==> config.mk <==
export PLATFORM = ihp-sg13g2
export DESIGN_NAME = multicycle_mcu_flat
export DESIGN_NICKNAME = d
export VERILOG_FILES = /design/src/rtl/multicycle_mcu_if.sv /design/src/rtl/multicycle_mcu.sv /design/src/flat_wrapper.sv
export SDC_FILE = /design/constraint.sdc
export NUM_CORES = 1
export LEC_CHECK = 0
export BUFFER_PORTS_ARGS = -buffer_cell sg13g2_buf_2
export CAP_MARGIN = 30
export CORE_AREA = 20 20 83 86
export DETAILED_ROUTE_END_ITERATION = 7
export DIE_AREA = 0 0 103 106
export MAX_ROUTING_LAYER = Metal4
export SLEW_MARGIN = 20
export SYNTH_ARGS = -nofsm -noshare
export SYNTH_HDL_FRONTEND = slang
export SYNTH_SLANG_ARGS = --single-unit
==> constraint.sdc <==
create_clock -name clk -period 2.4 [get_ports clk]
set_input_delay 0.6 -clock clk [delete_from_list [all_inputs] [get_ports clk]]
set_output_delay 0.6 -clock clk [all_outputs]
set_load 0.02 [all_outputs]
==> src/rtl/multicycle_mcu_if.sv <==
// Bus between the multi-cycle MIPS controller and its datapath/memory.
// The controller (master) receives the IR opcode and the memory ready
// handshake, and drives every datapath strobe and mux select.
//   opcode         : IR[31:26], valid from DECODE onward
//   mem_ready      : memory completes the current access at this edge
//   mem_req/mem_we : memory request and its write qualifier
//   iord           : memory address select (0=PC, 1=ALUOut)
//   ir_we, pc_we   : IR load, unconditional PC write
//   branch         : PC write qualified by ALU zero (ANDed in datapath)
//   pc_src         : 0=ALU result, 1=ALUOut, 2=jump target
//   alu_srca_sel   : 0=PC, 1=reg A
//   alu_srcb_sel   : 0=reg B, 1=4, 2=sign_imm, 3=sign_imm<<2
//   aluop          : 0=ADD, 1=SUB, 2=FUNCT
//   reg_we, wreg_dst_sel, wrbck_data_sel : register file write controls
//   instr_done     : one-cycle pulse in the last state of an instruction
//   halted         : high while in HALT
//   state_debug    : current state encoding
interface multicycle_mcu_if;
  logic [5:0] opcode;
  logic       mem_ready;
  logic       mem_req;
  logic       mem_we;
  logic       iord;
  logic       ir_we;
  logic       pc_we;
  logic       branch;
  logic [1:0] pc_src;
  logic       alu_srca_sel;
  logic [1:0] alu_srcb_sel;
  logic [3:0] aluop;
  logic       reg_we;
  logic       wreg_dst_sel;
  logic       wrbck_data_sel;
  logic       instr_done;
  logic       halted;
  logic [3:0] state_debug;

  modport master (
    input  opcode, mem_ready,
    output mem_req, mem_we, iord, ir_we, pc_we, branch, pc_src,
           alu_srca_sel, alu_srcb_sel, aluop, reg_we, wreg_dst_sel,
           wrbck_data_sel, instr_done, halted, state_debug
  );

  modport slave (
    output opcode, mem_ready,
    input  mem_req, mem_we, iord, ir_we, pc_we, branch, pc_src,
           alu_srca_sel, alu_srcb_sel, aluop, reg_we, wreg_dst_sel,
           wrbck_data_sel, instr_done, halted, state_debug
  );
endinterface

==> src/rtl/multicycle_mcu.sv <==
// Moore FSM sequencing a multi-cycle MIPS datapath with a shared
// instruction/data memory. Supports R-type, lw, sw, beq, addi and j;
// an unknown opcode parks the controller in HALT until reset.
// Ports:
//   clk   : clock, all state on rising edge
//   reset : asynchronous, active-low; forces IDLE immediately
//   bus   : multicycle_mcu_if.master (opcode/mem_ready in, strobes out)
module multicycle_mcu (
  input  logic                   clk,
  input  logic                   reset,
  multicycle_mcu_if.master       bus
);

  typedef enum logic [3:0] {
    IDLE     = 4'd0,
    FETCH    = 4'd1,
    DECODE   = 4'd2,
    MEMADR   = 4'd3,
    MEMRD    = 4'd4,
    MEMWB    = 4'd5,
    MEMWR    = 4'd6,
    RTYPE_EX = 4'd7,
    RTYPE_WB = 4'd8,
    BEQ_EX   = 4'd9,
    ADDI_EX  = 4'd10,
    ADDI_WB  = 4'd11,
    JMP_EX   = 4'd12,
    HALT     = 4'd15
  } state_t;

  localparam logic [5:0] OP_RTYPE = 6'b000000;
  localparam logic [5:0] OP_LW    = 6'b100011;
  localparam logic [5:0] OP_SW    = 6'b101011;
  localparam logic [5:0] OP_BEQ   = 6'b000100;
  localparam logic [5:0] OP_ADDI  = 6'b001000;
  localparam logic [5:0] OP_J     = 6'b000010;

  localparam logic [3:0] ALU_ADD   = 4'd0;
  localparam logic [3:0] ALU_SUB   = 4'd1;
  localparam logic [3:0] ALU_FUNCT = 4'd2;

  state_t state, state_nxt;

  // State register
  always_ff @(posedge clk or negedge reset) begin
    if (!reset) state <= IDLE;
    else        state <= state_nxt;
  end

  // Next-state and Moore outputs; FETCH ir_we/pc_we are the only
  // outputs that also follow mem_ready.
  always_comb begin
    state_nxt          = state;
    bus.mem_req        = 1'b0;
    bus.mem_we         = 1'b0;
    bus.iord           = 1'b0;
    bus.ir_we          = 1'b0;
    bus.pc_we          = 1'b0;
    bus.branch         = 1'b0;
    bus.pc_src         = 2'd0;
    bus.alu_srca_sel   = 1'b0;
    bus.alu_srcb_sel   = 2'd0;
    bus.aluop          = ALU_ADD;
    bus.reg_we         = 1'b0;
    bus.wreg_dst_sel   = 1'b0;
    bus.wrbck_data_sel = 1'b0;
    bus.instr_done     = 1'b0;
    bus.halted         = 1'b0;
    bus.state_debug    = state;

    case (state)
      IDLE: state_nxt = FETCH;

      FETCH: begin
        // PC+4 is computed every cycle but only committed with the IR load.
        bus.mem_req      = 1'b1;
        bus.alu_srcb_sel = 2'd1;
        bus.ir_we        = bus.mem_ready;
        bus.pc_we        = bus.mem_ready;
        if (bus.mem_ready) state_nxt = DECODE;
      end

      DECODE: begin
        // Speculative branch target into ALUOut.
        bus.alu_srcb_sel = 2'd3;
        case (bus.opcode)
          OP_LW, OP_SW: state_nxt = MEMADR;
          OP_RTYPE:     state_nxt = RTYPE_EX;
          OP_BEQ:       state_nxt = BEQ_EX;
          OP_ADDI:      state_nxt = ADDI_EX;
          OP_J:         state_nxt = JMP_EX;
          default:      state_nxt = HALT;
        endcase
      end

      MEMADR: begin
        bus.alu_srca_sel = 1'b1;
        bus.alu_srcb_sel = 2'd2;
        state_nxt = (bus.opcode == OP_LW) ? MEMRD : MEMWR;
      end

      MEMRD: begin
        bus.mem_req = 1'b1;
        bus.iord    = 1'b1;
        if (bus.mem_ready) state_nxt = MEMWB;
      end

      MEMWB: begin
        bus.reg_we         = 1'b1;
        bus.wrbck_data_sel = 1'b1;
        bus.instr_done     = 1'b1;
        state_nxt          = FETCH;
      end

      MEMWR: begin
        bus.mem_req = 1'b1;
        bus.mem_we  = 1'b1;
        bus.iord    = 1'b1;
        if (bus.mem_ready) begin
          bus.instr_done = 1'b1;
          state_nxt      = FETCH;
        end
      end

      RTYPE_EX: begin
        bus.alu_srca_sel = 1'b1;
        bus.aluop        = ALU_FUNCT;
        state_nxt        = RTYPE_WB;
      end

      RTYPE_WB: begin
        bus.reg_we       = 1'b1;
        bus.wreg_dst_sel = 1'b1;
        bus.instr_done   = 1'b1;
        state_nxt        = FETCH;
      end

      BEQ_EX: begin
        bus.alu_srca_sel = 1'b1;
        bus.aluop        = ALU_SUB;
        bus.branch       = 1'b1;
        bus.pc_src       = 2'd1;
        bus.instr_done   = 1'b1;
        state_nxt        = FETCH;
      end

      ADDI_EX: begin
        bus.alu_srca_sel = 1'b1;
        bus.alu_srcb_sel = 2'd2;
        state_nxt        = ADDI_WB;
      end

      ADDI_WB: begin
        bus.reg_we     = 1'b1;
        bus.instr_done = 1'b1;
        state_nxt      = FETCH;
      end

      JMP_EX: begin
        bus.pc_we      = 1'b1;
        bus.pc_src     = 2'd2;
        bus.instr_done = 1'b1;
        state_nxt      = FETCH;
      end

      HALT: begin
        bus.halted = 1'b1;
        state_nxt  = HALT;
      end

      // Unused encodings behave like IDLE and recover through FETCH.
      default: state_nxt = FETCH;
    endcase
  end

endmodule

==> src/flat_wrapper.sv <==
// flat-port wrapper written by rule: the top's interface ports become plain ports
module multicycle_mcu_flat 
  (clk, reset, bus_opcode, bus_mem_ready, bus_mem_req, bus_mem_we, bus_iord, bus_ir_we, bus_pc_we, bus_branch, bus_pc_src, bus_alu_srca_sel, bus_alu_srcb_sel, bus_aluop, bus_reg_we, bus_wreg_dst_sel, bus_wrbck_data_sel, bus_instr_done, bus_halted, bus_state_debug);
  multicycle_mcu_if bus_i ();
  input  logic clk;
  input  logic reset;
  input wire logic [$bits(bus_i.opcode)-1:0] bus_opcode;
  input wire logic [$bits(bus_i.mem_ready)-1:0] bus_mem_ready;
  output wire logic [$bits(bus_i.mem_req)-1:0] bus_mem_req;
  output wire logic [$bits(bus_i.mem_we)-1:0] bus_mem_we;
  output wire logic [$bits(bus_i.iord)-1:0] bus_iord;
  output wire logic [$bits(bus_i.ir_we)-1:0] bus_ir_we;
  output wire logic [$bits(bus_i.pc_we)-1:0] bus_pc_we;
  output wire logic [$bits(bus_i.branch)-1:0] bus_branch;
  output wire logic [$bits(bus_i.pc_src)-1:0] bus_pc_src;
  output wire logic [$bits(bus_i.alu_srca_sel)-1:0] bus_alu_srca_sel;
  output wire logic [$bits(bus_i.alu_srcb_sel)-1:0] bus_alu_srcb_sel;
  output wire logic [$bits(bus_i.aluop)-1:0] bus_aluop;
  output wire logic [$bits(bus_i.reg_we)-1:0] bus_reg_we;
  output wire logic [$bits(bus_i.wreg_dst_sel)-1:0] bus_wreg_dst_sel;
  output wire logic [$bits(bus_i.wrbck_data_sel)-1:0] bus_wrbck_data_sel;
  output wire logic [$bits(bus_i.instr_done)-1:0] bus_instr_done;
  output wire logic [$bits(bus_i.halted)-1:0] bus_halted;
  output wire logic [$bits(bus_i.state_debug)-1:0] bus_state_debug;
  assign bus_i.opcode = bus_opcode;
  assign bus_i.mem_ready = bus_mem_ready;
  assign bus_mem_req = bus_i.mem_req;
  assign bus_mem_we = bus_i.mem_we;
  assign bus_iord = bus_i.iord;
  assign bus_ir_we = bus_i.ir_we;
  assign bus_pc_we = bus_i.pc_we;
  assign bus_branch = bus_i.branch;
  assign bus_pc_src = bus_i.pc_src;
  assign bus_alu_srca_sel = bus_i.alu_srca_sel;
  assign bus_alu_srcb_sel = bus_i.alu_srcb_sel;
  assign bus_aluop = bus_i.aluop;
  assign bus_reg_we = bus_i.reg_we;
  assign bus_wreg_dst_sel = bus_i.wreg_dst_sel;
  assign bus_wrbck_data_sel = bus_i.wrbck_data_sel;
  assign bus_instr_done = bus_i.instr_done;
  assign bus_halted = bus_i.halted;
  assign bus_state_debug = bus_i.state_debug;
  multicycle_mcu u_core (.clk(clk), .reset(reset), .bus(bus_i));
endmodule
Word-level counts from Yosys, hierarchy flattened

Cells that the tools add are included.

Input bits: 9
Register bits: 4
Output and inout port bits: 24
Logic and storage cells: 53

Reduce and logical (&&, ||, !) cells: 9
Multiplexer cells: 22
Equal/unequal tests: 21

Operators by type and width:

| operator           | number |
|---|---|
| $pmux 4 s8         | 1 |
| $eq 4x4->1 const B | 6 |
| $pmux 4 s5         | 1 |
| $eq 4x3->1 const B | 4 |
| $eq 6x6->1 const B | 2 |
| $mux 4             | 3 |
| $mux 1             | 11 |
| $eq 4x2->1 const B | 2 |
| $pmux 2 s2         | 2 |
| $eq 6x2->1 const B | 1 |
| $eq 6x3->1 const B | 1 |
| $eq 6x4->1 const B | 1 |
| $logic_not 6->1    | 1 |
| $ne 2x2->1 const B | 3 |
| $pmux 2 s3         | 1 |
| $reduce_or 2->1    | 3 |
| $reduce_or 3->1    | 2 |
| $reduce_or 5->1    | 1 |
| $eq 4x1->1 const B | 1 |
| $pmux 1 s2         | 2 |
| $reduce_or 4->1    | 1 |
| $reduce_and 3->1   | 1 |
| $mux 2             | 1 |

Longest topological paths before layout

Gate-level depths: netlist of the first run.

Depth in word-level cells: 4
Mapped depth: 5
Gate-level depth less buffers: 4

Worst setup path before layout of the first run

No wires, ideal clock.

Kind: input to output
From: in bus_mem_ready
To: out bus_instr_done
Path slack: 831 ps
Path buffers: 0
Required time: 1800 ps
Stages: 4
Data arrival time: 969 ps
Path through: inv_1 o21ai_1 a21oi_1 a21oi_1

Longest elaborated chain between the ends: 2

RTL lines:

| item            | line                  | text |
|---|---|---|
| start, declared | flat_wrapper.sv:8     | `input wire logic [$bits(bus_i.mem_ready)-1:0] bus_mem_ready;` |
| $mux 1          | multicycle_mcu.sv:119 | `if (bus.mem_ready) begin` |
| $pmux 1 s2      | multicycle_mcu.sv:71  | `case (state)` |
| end, declared   | flat_wrapper.sv:22    | `output wire logic [$bits(bus_i.instr_done)-1:0] bus_instr_done;` |

Every way passes these cells.

Worst setup path in the final report of the first run

Same ends and word-level chain as after synthesis.

==> impl_results.md, run 1 <==
- Count of non-filler cells in the finished layout: 125
- Main synth FF type: dfrbpq_1
- Yosys cell types: 27
- Post-synthesis compound-gate area fraction: 0.163
- Placed Cells: about 120
- Drt drc: 0
- Clock Skew: roughly 0.25 ps
- Hold buffer count at cts: 0
- Tcrit/Tclk final: 0.715
- Reg-to-reg slack, setup: between 1000 and 1500 ps
- Vias: 657
- Fin nets: around 140
- Synth Instances: 94
- Row count: 16
- PnR worst setup slack: just under 700 ps
- Initial antenna violation count: 0
- Lkg Pwr: around 160 nW
- Part of the Yosys area used for sequential elements: 0.182
- CORE AREA: 3770 um^2
- Clk root buf: buf_2
- Multiplexer area fraction after synthesis: 0
- Post-CTS Setup Bufs: 0
- # IOs: 33
- Post-synthesis xor/xnor area fraction: 0.0538
- Warnings, synthesis: 1
- Share of cells above drive strength 1: 0.280
- Largest family of logic cells by synthesized area: simple AND/OR/NAND/NOR gates
- Largest area contributor in the netlist: dfrbpq_1
- Global Route Usage Sum: 0.0498
- VDD IR max: roughly 4.5 mV
- Grt total ovfl: 0
- Die height: between 100 and 150 um
- Max reg flops: 4
- R2R cell count: 6
- Final instance area: 1300 um^2
- Clock slew at reported path FFs: 30 ps
- First-pass GRT wire length: 4260 um
- Fin util: 0.344
- Vias in the first global route: between 600 and 700
- Worst Tran Pin Value: approximately 150 ps
- CP Class: in2out
- RSZ-0062 raised after global routing: false
- Routed vias/inst: around 5.3
- Slew margin rel.: 0.940
- PD cells: just under 600 nW/um^2
- Crit path max fanout: 5
- Status: finished clean
- Setup crit end kind: primary output
- WHS: ~420 ps
- Detail Route Antenna Nets: 0
- Fin crit period: roughly 1700 ps
- Startpoint class of the critical path: primary input
- Routed len/inst: roughly 21 um
- Diode count: 0
- Max-Cap Viols: 0
- RePlAce Congestion: approximately 0.64
- Cts repair resizes: 0
- Area Overhead vs Synth: 20.3%
- Share of the synthesized area in the top cell type: 0.182
- Slew Limit Fails: 0
- CTS tree: done
- H-tree depth: 1
- Simple-Gate Fraction of Synth Area: 0.457
- Max-fanout violation count: 0
- Worst r2r src: u_core.bus.state_debug[0]
- CTS Buffer Depth: 2
- Drt total wl: 2670 um
- Clk sink count: 4
- Final Hold Fails: 0
- WP data required: roughly 1800 ps
- DP Area: about 1300 um^2
- Total Neg Setup Slack: 0 ps
- Critical Path Source: bus_mem_ready
- Clock Latency Late Sink: between 100 and 150 ps
- Worst EP arrival: around 1100 ps
- Hold Path Class: reg2reg
- Post-DP HPWL: 2260 um
- Initial DRT Pass Iterations: 4
- #FFs+latches synth: 4
- # fillers: about 270
- Worst slack at placement: just under 700 ps
- Tap Count: 0
- Starting Density: 0.286
- Synth area leaders: dfrbpq_1 (18%), nor2_1 (6.7%), nor2b_1 (6.7%)
- Largest net degree at the start of global routing: 9
- Total CTS buffers: 3
- Full die area: 10900 um^2
- DR iter-0 viols: 23
- PortBufs: 30
- Max Clk Rate: approximately 580 MHz
- Finish-stage setup viols: 0
- Setup crit end: bus_instr_done
- Syn Area/Cell: around 11 um^2
- Mapped cell area: around 1100 um^2
- R2r endpoint: u_core.bus.state_debug[1]
- Final total power: about 750 uW
- Die width: about 100 um
-- where the power goes --
part           switching, mW  internal (mW)
Combinational          0.314          0.227
Sequential            0.0296          0.140
Clock                 0.0163         0.0243
Total                  0.360          0.392
-- worst min path at each step --
stage	start	end	slack, ps	cells after the start
2_1_floorplan	u_core.bus.state_debug[1]	u_core.bus.state_debug[3]	460	2
3_3_place_gp	u_core.bus.state_debug[3]	u_core.bus.state_debug[1]	420	2
3_5_place_dp	u_core.bus.state_debug[3]	u_core.bus.state_debug[1]	420	2
4_1_cts	u_core.bus.state_debug[3]	u_core.bus.state_debug[1]	430	2
5_1_grt	u_core.bus.state_debug[3]	u_core.bus.state_debug[1]	460	2
6_report	u_core.bus.state_debug[3]	u_core.bus.state_debug[1]	420	2
-- placed cells by master, fill, tap and decap left out --
master	n
or2_1	3
or4_1	2
xnor2_1	2
and2_1	4
buf_2	33
inv_1	2
buf_1	7
nor4_1	5
dfrbpq_1	4
xor2_1	2
a21oi_1	7
tielo	2
nor2b_1	8
or3_1	1
o21ai_1	7
nor2_2	1
a22oi_1	2
nor2_1	10
nand3_1	5
a21o_1	1
nand2_1	9
nand2b_1	5
nor2b_2	1
a221oi_1	1
nor3_1	1
-- worst max-delay path, stage by stage --
cell and delay (ps):
buf_2 80, inv_1 70, o21ai_1 100, a21oi_1 80
a21oi_1 70, buf_2 110
-- layout make-up --
class / instances / area, um^2 / area share
flip-flops and latches: 4 / 196 / 0.151
tie cells: 2 / 14.5 / 0.0112
multi-input cells: 77 / 728 / 0.560
inverters: 2 / 10.9 / 0.00838
repair buffers: 37 / 323 / 0.249
clock buffers: 3 / 27.2 / 0.0209
-- synthesized netlist by cell type, types with 2 or more instances --
cell      number
nand3_1        5
and2_1         4
o21ai_1        7
buf_8          3
nor2b_1        8
inv_1          2
xnor2_1        2
xor2_1         2
a21oi_1        7
buf_1          4
nand2_1        9
nor4_1         5
buf_4          2
or2_1          3
a22oi_1        2
dfrbpq_1       4
or4_1          2
nor2_1        10
nand2b_1       5
-- routing by layer --
metal | wire length, um | share of wire | global-route usage
Metal5 | 0 | 0 | -
Metal4 | 0 | 0 | 0
Metal3 | 1080 | 0.40 | 0.0510
Metal2 | 1590 | 0.60 | 0.0979
-- kinds of logic (layout without fill, tap and decap cells) --
kind of cell | count (synthesis) | count (layout)
other cells | 1 | 2
buf+inv | 12 | 42
xor+xnor | 4 | 4
compound gates | 18 | 18
simple gates | 55 | 55
flops | 4 | 4
Note: power is estimated with default switching activity, not from simulation.
==> run 2, diff against run 1 <==
Settings changed: ABC_AREA set to 1.
Clock period 2.4 ns to 1.75 ns, I/O delays scaled along.
==> impl_results.md, run 2 <==
- Status: finished clean
- Max Clk Rate: 686 MHz
- CTS Buffer Depth: 2
- Fin nets: 139
- Worst EP arrival: 1020 ps
- Fin util: 0.327
- Largest area contributor in the netlist: dfrbpq_1
- Slew Limit Fails: 0
- Yosys cell types: 22
- First-pass GRT wire length: between 3000 and 4000 um
- Starting Density: 0.254
- Initial DRT Pass Iterations: 2
- # IOs: 33
- Synth Instances: slightly below 100
- Global Route Usage Sum: 0.0456
- RePlAce Congestion: around 0.63
- Clk sink count: 4
- Most common cell after layout, fill and taps aside: buf_2
- Total CTS buffers: 3
- #FFs+latches synth: 4
- Reg-to-reg slack, setup: roughly 800 ps
- WHS: ~440 ps
- Part of the Yosys area used for sequential elements: 0.205
- CP Class: reg2out
- Drt drc: 0
- Placed Cells: approximately 130
- Count of non-filler cells in the finished layout: ~130
- CTS tree: done
- Tap Count: 0
- Max reg flops: 4
- RSZ-0062 raised after global routing: false
- Worst Tran Pin Value: about 190 ps
- Main synth FF type: dfrbpq_1
- Tcrit/Tclk final: 0.833
- WP data required: between 1000 and 1500 ps
- Vias in the first global route: 652
- Warnings, synthesis: 1
- Max-fanout violation count: 0
- Total Neg Setup Slack: 0 ps
- Row count: 16
- PortBufs: 30
- Setup crit end kind: primary output
- Clock Skew: between 0.6 and 0.7 ps
- Synth cell count leaders: inv_1 (17), nor2_1 (17), nand2_1 (13)
- Die height: around 110 um
- Startpoint class of the critical path: flip-flop
- Max-Cap Viols: 0
- Fin crit period: ~1500 ps
- Share of cells above drive strength 1: 0.352
- Crit path max fanout: 5
- Routed vias/inst: 4.95
- Clock slew at reported path FFs: 30 ps
- Diode count: 0
- Hold buffer count at cts: 0
- Finish-stage setup viols: 0
- Share of the synthesized area in the top cell type: 0.205
- PD cells: slightly below 700 nW/um^2
- Detail Route Antenna Nets: 0
- Synth area leaders: dfrbpq_1 (20%), nor2_1 (13%), nand2_1 (9.8%)
- Syn Area/Cell: approximately 10 um^2
- Cts repair resizes: 0
- Area Overhead vs Synth: 29.0%
- Clk root buf: buf_2
- Initial antenna violation count: 0
- Slew margin rel.: 0.925
- Routed len/inst: just under 20 um
- Die width: a little over 100 um
- Lkg Pwr: 162 nW
- Final Hold Fails: 0
- Mapped cell area: between 900 and 1000 um^2
- DR iter-0 viols: 63
- Commonest cells after routing, fill and taps aside: buf_2 (33), inv_1 (17), nor2_1 (17)
- VDD IR max: 4.34 mV
- Vias: 634
- CORE AREA: ~3800 um^2
- Hold Path Class: reg2reg
- Post-CTS Setup Bufs: 0
- Drt total wl: ~2500 um
- Post-DP HPWL: 2250 um
- Clock Latency Late Sink: approximately 130 ps
- Grt total ovfl: 0
- Largest net degree at the start of global routing: 6
- H-tree depth: 1
- Full die area: ~11000 um^2
[run 2: changes by cell type in the layout (fill, tap and decap cells not counted), moves of 3 or more]
cell,previous run,this run
or2_1,3,0
inv_1,2,17
inv_2,0,3
nand2_1,9,13
nand3_1,5,9
nor2b_1,8,2
nor3_1,1,4
nor2_2,1,4
buf_1,7,0
and2_1,4,0
nor4_1,5,1
nor2_1,10,17
o21ai_1,7,1
[run 2: layout make-up]
cell class	instances	area, um^2
clock buffers	3	27.2
fillers	276	2540
inverters	21	125
multi-input cells	68	601
flip-flops and latches	4	196
tie cells	2	14.5
repair buffers	30	272
[run 2: final timing paths]
path / start / end / depth (start not counted)
min in group asynchronous: reset / u_core.bus.state_debug[1] / 1
hold / removal: u_core.bus.state_debug[0] / u_core.bus.state_debug[2] / 3
setup / recovery: u_core.bus.state_debug[3] / bus_instr_done / 7
max in group asynchronous: reset / u_core.bus.state_debug[0] / 1
setup reg to reg: u_core.bus.state_debug[1] / u_core.bus.state_debug[0] / 7
hold reg to reg: u_core.bus.state_debug[0] / u_core.bus.state_debug[2] / 3
[run 2: power by group]
| group | total [mW] | switching (mW) | internal (mW) |
|---|---|---|---|
| combinational | 0.565 | 0.357 | 0.208 |
| clock | 0.0548 | 0.0213 | 0.0334 |
| sequential | 0.227 | 0.0380 | 0.189 |
| total | 0.846 | 0.416 | 0.430 |
[run 2: logic make-up (layout without fill, tap and decap cells)]
family | Yosys count | count (layout) | synth area share
other | 1 | 2 | 0.00758
DFF | 4 | 4 | 0.205
buffers and inverters | 25 | 54 | 0.161
and+or+nand+nor | 59 | 59 | 0.536
AOI/OAI and AO/OA | 9 | 9 | 0.0909
[run 2: critical path, stage by stage (launching register included)]
cell and delay, ps:
dfrbpq_1 220, inv_1 90, nor2_1 120, inv_1 70, nor2_1 170, a21oi_1 70
nand3_1 50, buf_2 100
[run 2: metal layers]
metal	GRT usage	vias up	wire length (um)
Metal5	-	-	0
Metal4	0	0	2
Metal3	0.0454	2	1040
Metal2	0.0915	270	1480
Metal1	-	362	-
[run 2: metrics by stage]
stage / power (mW) / cell area, um^2 / setup WS [ps]
after floorplan: 0.592 / 965 / 419
after global placement: 0.801 / 1210 / 501
after detailed placement: 0.801 / 1210 / 446
after CTS: 0.858 / 1240 / 293
after global routing: 0.923 / 1240 / 187
final: 0.846 / 1240 / 292
==> run 3, diff against run 2 <==
Clock period 1.75 ns to 1.5 ns, I/O delays scaled along.
==> impl_results.md, run 3 (synthesis results as in run 2) <==
- RePlAce Congestion: ~0.63
- Post-CTS Setup Bufs: 0
- Clock slew at reported path FFs: around 30 ps
- Routed len/inst: ~21 um
- Commonest cells after routing, fill and taps aside: buf_2 (33), inv_1 (17), nor2_1 (16)
- Row count: 16
- Max reg flops: 4
- CORE AREA: between 3000 and 4000 um^2
- Initial DRT Pass Iterations: 4
- Hold buffer count at cts: 0
- Total Neg Setup Slack: 0 ps
- Buf/Inv on CP: 2
- Worst slack at placement: between 200 and 250 ps
- RSZ-0062 raised after global routing: false
- Multi-input gate area: about 600 um^2
- Clk sink count: 4
- DR iter-0 viols: 110
- PnR worst setup slack: between 100 and 150 ps
- Max Clk Rate: 720 MHz
- Largest net degree at the start of global routing: 6
- Grt total ovfl: 0
- Slew margin rel.: 0.936
- Share of cells above drive strength 1: 0.359
- Max-fanout violation count: 0
- Critical path's slowest cell: dfrbpq_1
- Finish-stage setup viols: 0
- Die width: 103 um
- Clk root buf: buf_2
- Most common cell after layout, fill and taps aside: buf_2
- Detail Route Antenna Nets: 0
- Area Overhead vs Synth: 29.4%
- Full die area: about 11000 um^2
- Worst path top cell family by delay: simple AND/OR/NAND/NOR gates
- PD cells: slightly above 800 nW/um^2
- Startpoint class of the critical path: flip-flop
- Lkg Pwr: around 160 nW
- CTS tree: done
- Drt drc: 0
- Slew Limit Fails: 0
- First-pass GRT wire length: ~4200 um
- CP max stage delay: ~230 ps
- Starting Density: 0.254
- CTS Buffer Depth: 2
- Drt total wl: approximately 2700 um
- Diode count: 0
- Tcrit/Tclk final: 0.926
- Initial antenna violation count: 0
- PortBufs: 30
- WP data required: between 1000 and 1500 ps
- Crit path cell chain: inv_1 -> nor2_1 -> nand2_1 -> nor2b_1 -> nand3b_1 -> buf_2
- Fin crit period: about 1400 ps
- Total CTS buffers: 3
- CP Class: reg2out
- Fin nets: approximately 140
- VDD IR max: approximately 3.3 mV
- DP Area: 1210 um^2
- Count of non-filler cells in the finished layout: about 130
- H-tree depth: 1
- # IOs: 33
- Worst Tran Pin Value: 161 ps
- Final instance area: between 1000 and 1500 um^2
- Global Route Usage Sum: 0.0505
- Worst EP arrival: slightly above 1000 ps
- Tap Count: 0
- Hold Path Class: in2async
- Placed Cells: between 100 and 150
- Clock Skew: ~2.9 ps
- Reg area: slightly below 200 um^2
- Routed vias/inst: 5.37
- Status: finished clean
- Wl on Metal2: between 1500 and 2000 um
- Fin util: 0.328
- Die height: 106 um
- Setup crit end kind: primary output
- Final Hold Fails: 0
- # fillers: 271
- Vias in the first global route: about 700
- Clock Latency Late Sink: approximately 140 ps
- DR WL Metal3: ~1100 um
- Vias: between 600 and 700
- Metal4 Wirelength: between 60 and 70 um
- Crit path max fanout: 5
- Post-DP HPWL: ~2300 um
- Max-Cap Viols: 0
- Cts repair resizes: 0
## run 3: changes by cell type in the layout (fill, tap and decap cells not counted)
cell,change
nor2_1,-1
nor2_2,+1
## run 3: power breakdown
part	switching, mW	internal, mW
combinational	0.425	0.243
clock	0.0284	0.0390
sequential	0.0465	0.220
total	0.500	0.502
## run 3: worst paths after layout
check | startpoint | to | slack [ps] | depth (start not counted)
worst max-delay path | u_core.bus.state_debug[3] | bus_alu_srca_sel | 110 | 6
worst min-delay path | reset | u_core.bus.state_debug[1] | 430 | 1
worst max register to register | u_core.bus.state_debug[1] | u_core.bus.state_debug[0] | 520 | 7
worst min register to register | u_core.bus.state_debug[0] | u_core.bus.state_debug[2] | 440 | 3
max in group asynchronous | reset | u_core.bus.state_debug[2] | 1050 | 1
min in group clk | u_core.bus.state_debug[0] | u_core.bus.state_debug[2] | 440 | 3
## run 3: through the flow
step,hold WS [ps],total power [mW]
after CTS,427,1.01
after detailed placement,427,0.938
after global placement,429,0.933
after global routing,431,1.09
final,431,1.00
after floorplan,422,0.691
## run 3: layer usage
metal | global-route usage | up-vias | part of all wire
Metal5 | - | - | 0
Metal1 | - | 364 | -
Metal3 | 0.0477 | 25 | 0.41
Metal4 | 0 | 0 | 0.023
Metal2 | 0.105 | 298 | 0.57
## run 3: worst register-to-register path, stage by stage (launching register included)
cell and delay, ps:
dfrbpq_1 230, inv_1 110, nor2_2 110, inv_2 60, nor2_2 100, nand3_1 100, nand3_1 50, a21o_1 100
## run 3: area by class of cell
type | count | share of cell area
Timing Repair Buffer | 30 | 0.220
Sequential cell | 4 | 0.158
Multi-Input combinational cell | 68 | 0.488
Inverter | 21 | 0.101
Clock buffer | 3 | 0.0220
Tie cell | 2 | 0.0117
